File: config.mk
export PLATFORM = ihp-sg13g2
export DESIGN_NAME = serial_link_arbiter
export DESIGN_NICKNAME = d
export VERILOG_FILES = /design/src/rtl/serial_link_arbiter.sv
export SDC_FILE = /design/constraint.sdc
export NUM_CORES = 1
export LEC_CHECK = 0
export BUFFER_PORTS_ARGS = -buffer_cell sg13g2_buf_4
export CAP_MARGIN = 20
export CORE_MARGIN = 20
export CORE_UTILIZATION = 30
export DETAILED_ROUTE_END_ITERATION = 8
export SLEW_MARGIN = 0
export SYNTH_ARGS = -nofsm -noshare
export SYNTH_HDL_FRONTEND = slang
export SYNTH_SLANG_ARGS = --single-unit
File: constraint.sdc
create_clock -name sclk -period 1.8 [get_ports sclk]
set_clock_uncertainty 0.2 [all_clocks]
set_input_delay 0.09 -clock sclk [delete_from_list [all_inputs] [get_ports sclk]]
set_output_delay 0.09 -clock sclk [all_outputs]
set_load 0.01 [all_outputs]
File: src/rtl/serial_link_arbiter.sv
// Round-robin arbiter sharing one nibble serializer among NREQ requesters.
// Grants one requester, snapshots its nibble, waits for ack or timeout, then idles GAP_CYC cycles.
module serial_link_arbiter #(
  parameter int NREQ    = 4,
  parameter int DW      = 4,
  parameter int GAP_CYC = 4,
  parameter int TO_CYC  = 255,
  parameter int TO_W    = 8
) (
  input  logic                 sclk,
  input  logic                 rst,
  input  logic [NREQ-1:0]      req,
  input  logic [NREQ*DW-1:0]   req_data,
  input  logic                 ack,
  output logic [DW-1:0]        Data,
  output logic [NREQ-1:0]      gnt,
  output logic [NREQ-1:0]      done,
  output logic [NREQ-1:0]      err,
  output logic                 busy,
  output logic [7:0]           err_cnt
);
  localparam int LW = (NREQ > 1) ? $clog2(NREQ) : 1;

  typedef enum logic [1:0] {IDLE, SEND, GAP} state_t;

  state_t          state, state_n;
  logic [LW-1:0]   last, cur, sel;
  logic [LW-1:0]   ix;
  logic [TO_W-1:0] timer;
  logic            to_hit, gap_end;

  assign to_hit  = (timer == TO_W'(TO_CYC - 1));
  assign gap_end = (timer == TO_W'(GAP_CYC - 1));
  assign busy    = (state != IDLE);

  // Scan downward so the lowest offset from last+1 is the final writer.
  always_comb begin
    sel = '0;
    ix  = '0;
    for (int k = NREQ; k >= 1; k--) begin
      ix = LW'((int'(last) + k) % NREQ);
      if (req[ix]) sel = ix;
    end
  end

  always_comb begin
    state_n = state;
    case (state)
      IDLE:    if (|req) state_n = SEND;
      SEND:    if (ack || to_hit) state_n = GAP;
      GAP:     if (gap_end) state_n = IDLE;
      default: state_n = IDLE;
    endcase
  end

  always_ff @(posedge sclk or negedge rst) begin
    if (!rst) state <= IDLE;
    else      state <= state_n;
  end

  always_ff @(posedge sclk or negedge rst) begin
    if (!rst) begin
      Data    <= '0;
      gnt     <= '0;
      done    <= '0;
      err     <= '0;
      err_cnt <= '0;
      timer   <= '0;
      last    <= LW'(NREQ - 1);
      cur     <= '0;
    end else begin
      done <= '0;
      err  <= '0;
      case (state)
        IDLE: begin
          if (|req) begin
            gnt   <= NREQ'(1) << sel;
            Data  <= req_data[int'(sel)*DW +: DW];
            cur   <= sel;
            timer <= '0;
          end
        end
        SEND: begin
          // ack takes precedence over a coincident timeout
          if (ack) begin
            done  <= gnt;
            gnt   <= '0;
            last  <= cur;
            timer <= '0;
          end else if (to_hit) begin
            err   <= gnt;
            gnt   <= '0;
            last  <= cur;
            timer <= '0;
            if (err_cnt != 8'hFF) err_cnt <= err_cnt + 8'd1;
          end else begin
            timer <= timer + 1'b1;
          end
        end
        GAP: begin
          if (gap_end) timer <= '0;
          else         timer <= timer + 1'b1;
        end
        default: ;
      endcase
    end
  end
endmodule

==> results.cfg, run 1 <==
[outcome]
status = completed

[cts]
clock_path_buffers = 2
cts_tree = built
root_buffer = buf_4
cts_htree_levels = 3
clk_latency_ns = 0.22
cts_made_buffers = 9
clock_sink_count = 38
clk_pin_slew_ns = 0.04

[critical_path]
startpoint_type = flop
worstSetupEndpointType = flop
rr_startpoint = last[1]
setup.worst_path.class = reg2reg
slowest_delay_ns = 0.38
r2r-end = Data[1]
worstPathArrival_ns = 1.54
path_cells = mux2_1, and2_1, a221oi_1, mux2_1, dlygate4sd3_1, a221oi_1
crit_required_ns = 1.68
r2r_slack_ns = 0.14
cp_max_fo = 8
cp_slowest_cell = dlygate4sd3_1
reg2reg_depth = 6

[hold_path]
whs_path_depth = 4
holdPathEnd = Data[0]
hold_path.class = in2reg
hold_path.startpoint = req_data[8]

[yosys]
ys.warnings.count = 1
netlist_instances = 199
syn_avg_cell_area_um2 = 17.2
syn-num-nets = 222
ys_types = 28
ys_seq_area_frac = 0.543
synth_area_mm2 = 0.00343
ys_ff_latch = 38

[placement]
port_buffers = 47
dp.cells = 254
dp_hpwl_um = 5140
gp_congestion = 0.542

[pwr]
irDropWorstVdd_mv = 3.36
power.density_mw_per_mm2 = 352
p_leak_nw = 420

[grt]
grt_start_max_net_pins = 9
antenna_found_initial = 0
track_usage = 0.0450
grt-ovfl-total = 0
grt_pass1_wl_um = 10800
grt_pass1_vias = 1747

[routing]
vias = 1608
drt-initial-drc-count = 67
avgRoutedWirePerCell_um = 24.0
routed_wl_um = 6760
route.detailed.drc = 0
dr.pass1.iters = 4
antenna_left = 0
vias_per_cell = 5.70

[finish]
nets = 305
drive_above_1_share = 0.220
final_cells = 282
antenna_cells = 0
area_delta_synth_final_pct = 33.3
fillers = 689

[floorplan]
boundaryPins = 48
core.rowCount = 27
start_util = 0.315
dieArea_mm2 = 0.0216
die_w_um = 147
die_h_um = 147
n_tap_cell = 0
core_mm2 = 0.0109

[timing]
fin_crit_ns = 1.66
timing.setup.tns_ns = 0
setup_viol = 0
fmax_ghz = 0.603
max-slew-margin-rel = 0.836
slew_violations = 0
worstMarginPinSlew_ns = 0.411
hold_violations = 0
fanout_violations = 0
grt_setup_unrepaired = false
fin_crit_sh = 0.921

[run]
maxCapViolations = 0
[metal layers]
layer / share of wire / routed length (µm) / up-vias / global-route usage
Metal3: 0.48 / 3280 / 14 / 0.0787
Metal5: 0 / 0 / - / 0
Metal2: 0.51 / 3440 / 725 / 0.104
Metal1: - / - / 869 / -
Metal4: 0.0068 / 46 / 0 / 0
[synth_stat cells, drive strengths merged]
master | n | area [µm²]
dfrbpq | 38 | 1860
or2 | 1 | 9.07
and3 | 1 | 12.7
a22oi | 2 | 21.7
nand3 | 7 | 63.5
nor3 | 10 | 90.7
or4 | 3 | 43.5
nand2 | 18 | 134
and2 | 9 | 81.6
a21oi | 6 | 54.4
xnor2 | 9 | 131
nand4 | 3 | 32.7
mux2 | 7 | 127
nor4 | 7 | 87.1
a21o | 5 | 63.5
a221oi | 4 | 58.1
nor2 | 18 | 131
buf | 4 | 45.4
nor2b | 3 | 27.2
nand3b | 2 | 25.4
inv | 20 | 109
xor2 | 3 | 43.5
o21ai | 11 | 99.8
nand2b | 8 | 72.6
[worst max path at each step]
stage | startpoint | end | slack [ns] | cells past startpoint
global placement | timer[2] | err_cnt[4] | 0.30 | 5
finish | last[1] | Data[1] | 0.14 | 6
CTS | last[1] | Data[1] | 0.07 | 6
detailed placement | timer[2] | err_cnt[4] | 0.26 | 5
floorplan | timer[2] | err_cnt[4] | 0.39 | 6
global route | last[1] | Data[1] | 0.005 | 6
[worst max-delay path: cells and delay by family (launching register included)]
kind	cells	cell delay (ns)
muxes	2	0.38
DFF	1	0.23
buffers and inverters	1	0.38
and+or+nand+nor	1	0.08
AOI/OAI and AO/OA	2	0.25
[cell usage in the layout (no fill, tap or decap), types with 2 or more instances in the layout]
| cell type | synthesis | routed |
|---|---|---|
| nand3_1 | 7 | 7 |
| o21ai_1 | 11 | 11 |
| a21o_1 | 5 | 5 |
| a22oi_1 | 2 | 2 |
| nor3_1 | 10 | 10 |
| or4_1 | 3 | 3 |
| dfrbpq_1 | 38 | 37 |
| inv_1 | 20 | 22 |
| nor2b_1 | 3 | 3 |
| buf_2 | 1 | 2 |
| nand3b_1 | 2 | 2 |
| buf_1 | 1 | 11 |
| buf_4 | 2 | 56 |
| dlygate4sd3_1 | 0 | 16 |
| and2_1 | 9 | 9 |
| nand2b_1 | 8 | 8 |
| a221oi_1 | 4 | 4 |
| mux2_1 | 7 | 7 |
| nor4_1 | 6 | 6 |
| a21oi_1 | 6 | 6 |
| nand2_1 | 17 | 17 |
| xnor2_1 | 9 | 9 |
| nand4_1 | 3 | 3 |
| xor2_1 | 3 | 3 |
| nor2_1 | 18 | 18 |
[metrics by stage]
stage	cell area (µm²)	util	hold slack (ns)	power (mW)	setup WS (ns)
floorplan	3430	-	-0.0130	1.16	0.389
global placement	4150	0.382	0.0663	1.22	0.297
detailed placement	4150	0.382	0.0723	1.23	0.258
CTS	4560	0.419	0.0202	1.62	0.0694
global route	4570	0.420	0.0443	1.66	0.00476
finish	4570	0.420	0.0343	1.61	0.142
[kinds of logic (layout without fill, tap and decap cells)]
family,after synthesis,count (layout),synth area share
buf+inv,24,107,0.0450
compound gates,28,28,0.0868
xor+xnor,12,12,0.0508
mux,7,7,0.0371
flops,38,38,0.543
simple gates,90,90,0.237
[layout make-up]
type | instances | area, µm² | area share
Sequential cell | 38 | 1860 | 0.408
Clock buffer | 9 | 131 | 0.0286
Timing Repair Buffer | 76 | 1040 | 0.228
Clock inverter | 2 | 10.9 | 0.00238
Multi-Input combinational cell | 137 | 1410 | 0.309
Inverter | 20 | 109 | 0.0238
[what timing repair did]
item / 4_1_cts / 5_1_grt
setup buffers: 0 / 1
setup endpoints to repair: 0 / 1
gates resized for setup: 0 / 1
hold endpoints to repair: 22 / 0
hold buffers: 16 / 0
[state kept, by name (all words and copies together) (netlist names), 4 cells and up]
name / flops
Data: 4
gnt: 4
done: 4
err: 4
err_cnt: 8
timer: 8
[power breakdown]
group / switching (mW) / internal (mW)
Sequential: 0.00590 / 1.11
Combinational: 0.0448 / 0.0718
Clock: 0.183 / 0.186
Total: 0.234 / 1.37
Note: power is estimated with default switching activity, not from simulation.
==> run 2, diff against run 1 <==
- PLACE_DENSITY_LB_ADDON: default -> 0.12
==> results.cfg, run 2 (synthesis gave the netlist of run 1 again) <==
[timing]
holdWs_ns = 0.00302
fanout_violations = 0
grt_setup_unrepaired = false
fin_crit_ns = 1.68
worstMarginPinSlew_ns = 0.463
slew_violations = 0
timing.setup.tns_ns = 0
max-slew-margin-rel = 0.815
setup_viol = 0
fmax_ghz = 0.597
hold_violations = 0
fin_crit_sh = 0.931

[critical_path]
crit_required_ns = 1.68
worstPathArrival_ns = 1.56
startpoint_type = flop
reg2reg_depth = 6
crit_path_start = last[1]
worstSetupEndpointType = flop
setup.worst_path.class = reg2reg
r2r_slack_ns = 0.12
rr_startpoint = last[1]
r2r-end = Data[1]
cp_max_fo = 8

[floorplan]
dieArea_mm2 = 0.0216
die_h_um = 147
die_w_um = 147
n_tap_cell = 0
start_util = 0.315
core.rowCount = 27
boundaryPins = 48
core_mm2 = 0.0109

[grt]
track_usage = 0.0451
grt_start_max_net_pins = 9
antenna_found_initial = 0
grt_pass1_vias = 1674
grt_pass1_wl_um = 10800
grt-ovfl-total = 0

[finish]
nets = 302
drive_above_1_share = 0.219
fillers = 668
final_common_cell = buf_4
final_design_area_no_fill_mm2 = 0.00454
final_cell_mix = 56 x buf_4, 37 x dfrbpq_1, 22 x inv_1
antenna_cells = 0
largestRegisters = err_cnt (8), timer (8)
area_delta_synth_final_pct = 32.6

[placement]
port_buffers = 47
gp_congestion = 0.511
postPlaceCellArea_mm2 = 0.00414
dp_hpwl_um = 5160

[cts]
cts_made_buffers = 9
clock_path_buffers = 2
root_buffer = buf_4
cts_htree_levels = 3
clk_pin_slew_ns = 0.05
clock_sink_count = 38
cts_tree = built
clk_latency_ns = 0.22

[run]
maxCapViolations = 0

[routing]
dr.pass1.iters = 4
vias_per_cell = 5.57
antenna_left = 0
vias = 1555
avgRoutedWirePerCell_um = 24.1
routed_wl_um = 6730
drt-initial-drc-count = 57
route.detailed.drc = 0

[hold_path]
whs_path_depth = 4
hold_path.startpoint = req_data[8]
holdPathEnd = Data[0]
hold_path.class = in2reg

[pwr]
power.density_mw_per_mm2 = 354
irDropWorstVdd_mv = 4.24
p_leak_nw = 425

[outcome]
status = completed
-- run 2: cell count changes in the layout (fill, tap and decap cells not counted), sizes merged --
cell  delta
buf      -3
-- run 2: worst max path at each step --
| stage | endpoint | slack (ns) | depth (start not counted) |
|---|---|---|---|
| 2_1_floorplan | err_cnt[4] | 0.39 | 6 |
| 3_3_place_gp | Data[1] | 0.24 | 6 |
| 3_5_place_dp | Data[3] | 0.25 | 6 |
| 4_1_cts | Data[1] | 0.05 | 6 |
| 5_1_grt | Data[1] | 0.0003 | 6 |
| 6_report | Data[1] | 0.12 | 6 |
-- run 2: report_power, final --
part | switching [mW] | internal (mW)
logic | 0.0418 | 0.0705
registers | 0.00597 | 1.11
clock network | 0.187 | 0.186
-- run 2: stage by stage --
step | util | std cells | setup slack (ns) | total power [mW]
6_report | 0.418 | 279 | 0.125 | 1.61
5_1_grt | 0.418 | 279 | 0.000269 | 1.66
4_1_cts | 0.417 | 279 | 0.0499 | 1.62
3_5_place_dp | 0.380 | 252 | 0.250 | 1.22
3_3_place_gp | 0.380 | 252 | 0.238 | 1.22
2_1_floorplan | - | 199 | 0.389 | 1.16
-- run 2: area by class of cell --
class / count / area (µm²) / area share
inverter: 20 / 109 / 0.0240
sequential: 38 / 1860 / 0.410
clock inverter: 2 / 10.9 / 0.00240
timing repair buffer: 73 / 1020 / 0.224
multi-input combinational: 137 / 1410 / 0.310
clock buffer: 9 / 131 / 0.0288
-- run 2: per-layer routing --
metal   global-route usage  vias up  routed length (µm)
Metal1                   -      866                   -
Metal2               0.113      676                3720
Metal3              0.0724       13                2960
Metal4                   0        0                  52
Metal5                   0        -                   0
-- run 2: timing repair --
item | in CTS | in global routing
hold buffers | 16 | 0
resized for setup | 0 | 1
setup endpoints to repair | 0 | 1
hold endpoints to repair | 11 | 0
setup buffers | 0 | 0
-- run 2: worst max-delay path: stages (launching register included) --
cell,delay [ns]
dfrbpq_2,0.23
nand2_1,0.09
a21o_1,0.13
a221oi_1,0.18
mux2_1,0.20
dlygate4sd3_1,0.38
a221oi_1,0.13
==> run 3, diff against run 2 <==
- CORE_UTILIZATION: 30 -> 40
- clock period: 1.8 -> 1.5 ns (I/O delays scaled with it)
==> results.cfg, run 3 (synthesis gave the netlist of run 1 again) <==
[floorplan]
die_w_um = 133
die_h_um = 133
start_util = 0.428
core_mm2 = 0.00801
dieArea_mm2 = 0.0176
n_tap_cell = 0
core.rowCount = 23
boundaryPins = 48

[routing]
antenna_left = 0
vias_per_cell = 5.31
dr.pass1.iters = 4
drt-initial-drc-count = 66
avgRoutedWirePerCell_um = 22.2
route.detailed.drc = 0
vias = 1571
routed_wl_um = 6570

[cts]
cts_htree_levels = 3
root_buffer = buf_4
cts_made_buffers = 9
clock_sink_count = 38
cts_tree = built
clock_path_buffers = 2
clk_latency_ns = 0.23
clk_pin_slew_ns = 0.04

[pwr]
swShare = 0.147
p_sw_mw = 0.285
power_frac_comb = 0.073
seqPwrFrac = 0.695
p_leak_nw = 245
clock_power_share = 0.232
p_int_mw = 1.65
irDropWorstVdd_mv = 3.47
power.density_mw_per_mm2 = 414

[hold_path]
hold_path.class = in2reg

[finish]
fillers = 420
drive_above_1_share = 0.206
final_cells = 296
nets = 319
final_common_cell = buf_4
largestRegisters = err_cnt (8), timer (8)
fin_util = 0.583
antenna_cells = 0
final_cell_mix = 56 x buf_4, 38 x dfrbpq_1, 24 x buf_1
final_design_area_no_fill_mm2 = 0.00467
area_delta_synth_final_pct = 36.4

[placement]
dp_slack_ns = 0.0990
gp_congestion = 0.515
dp.cells = 264
dp_hpwl_um = 5020
postPlaceCellArea_mm2 = 0.00422
port_buffers = 47

[grt]
grt_start_max_net_pins = 9
grt-ovfl-total = 0
grt_pass1_wl_um = 10500
antenna_found_initial = 0
grt_pass1_vias = 1654
track_usage = 0.0548

[critical_path]
cp_max_fo = 4
worstPathArrival_ns = 1.31
startpoint_type = flop
worstSetupEndpointType = flop
setup.worst_path.class = reg2reg
crit_required_ns = 1.41

[timing]
fanout_violations = 0
slew_violations = 0
max-slew-margin-rel = 0.912
setup_slack_ns = 0.0974
fin_crit_ns = 1.40
fin_crit_sh = 0.935
holdWs_ns = 0.0405
setup_viol = 0
fmax_ghz = 0.713
hold_violations = 0
worstMarginPinSlew_ns = 0.220

[outcome]
status = completed

[run]
maxCapViolations = 0
-- run 3: metal layers --
| layer | share of wire | routed length (µm) | global-route usage |
|---|---|---|---|
| Metal3 | 0.45 | 2940 | 0.0873 |
| Metal5 | 0 | 0 | 0 |
| Metal4 | 0.014 | 92 | 0 |
| Metal2 | 0.54 | 3530 | 0.138 |
-- run 3: cell type report --
| type | count | area [µm²] | share of cell area |
|---|---|---|---|
| Clock inverter | 2 | 10.9 | 0.00233 |
| Sequential cell | 38 | 1860 | 0.398 |
| Timing Repair Buffer | 90 | 1150 | 0.247 |
| Multi-Input combinational cell | 137 | 1410 | 0.302 |
| Clock buffer | 9 | 131 | 0.0280 |
| Inverter | 20 | 109 | 0.0233 |
-- run 3: worst paths after layout --
kind	from	end	slack, ns	cells past startpoint
max	timer[5]	err_cnt[4]	0.1	5
min	req[1]	gnt[1]	0.04	4
max reg2reg	timer[5]	err_cnt[4]	0.1	5
min reg2reg	cur[1]	last[1]	0.07	1
max in group asynchronous	rst	cur[1]	0.60	3
min in group asynchronous	rst	timer[5]	0.22	2
-- run 3: metrics by stage --
| step | setup TNS (ns) | power (mW) |
|---|---|---|
| 3_3_place_gp | 0 | 1.47 |
| 4_1_cts | 0 | 1.95 |
| 2_1_floorplan | 0 | 1.40 |
| 3_5_place_dp | 0 | 1.47 |
| 6_report | 0 | 1.93 |
| 5_1_grt | -0.00988 | 2.00 |
-- run 3: critical path: stages, from the launching register on --
cell and delay (ns):
dfrbpq_1 0.21, nand4_1 0.15, or4_1 0.26, nor4_2 0.23, nand3_1 0.14, xnor2_1 0.11
-- run 3: power groups by stage --
stage	Clock, mW	Combinational [mW]	Sequential [mW]
global route	0.503	0.154	1.34
detailed placement	0	0.110	1.36
global placement	0	0.110	1.36
CTS	0.463	0.139	1.34
finish	0.449	0.141	1.34
floorplan	0	0.0352	1.36
-- run 3: timing repair --
action / in CTS / in global routing
hold buffers: 17 / 0
gates resized for setup: 0 / 1
setup buffers: 0 / 4
setup endpoints to repair: 0 / 4
endpoints found under the hold margin: 10 / 0
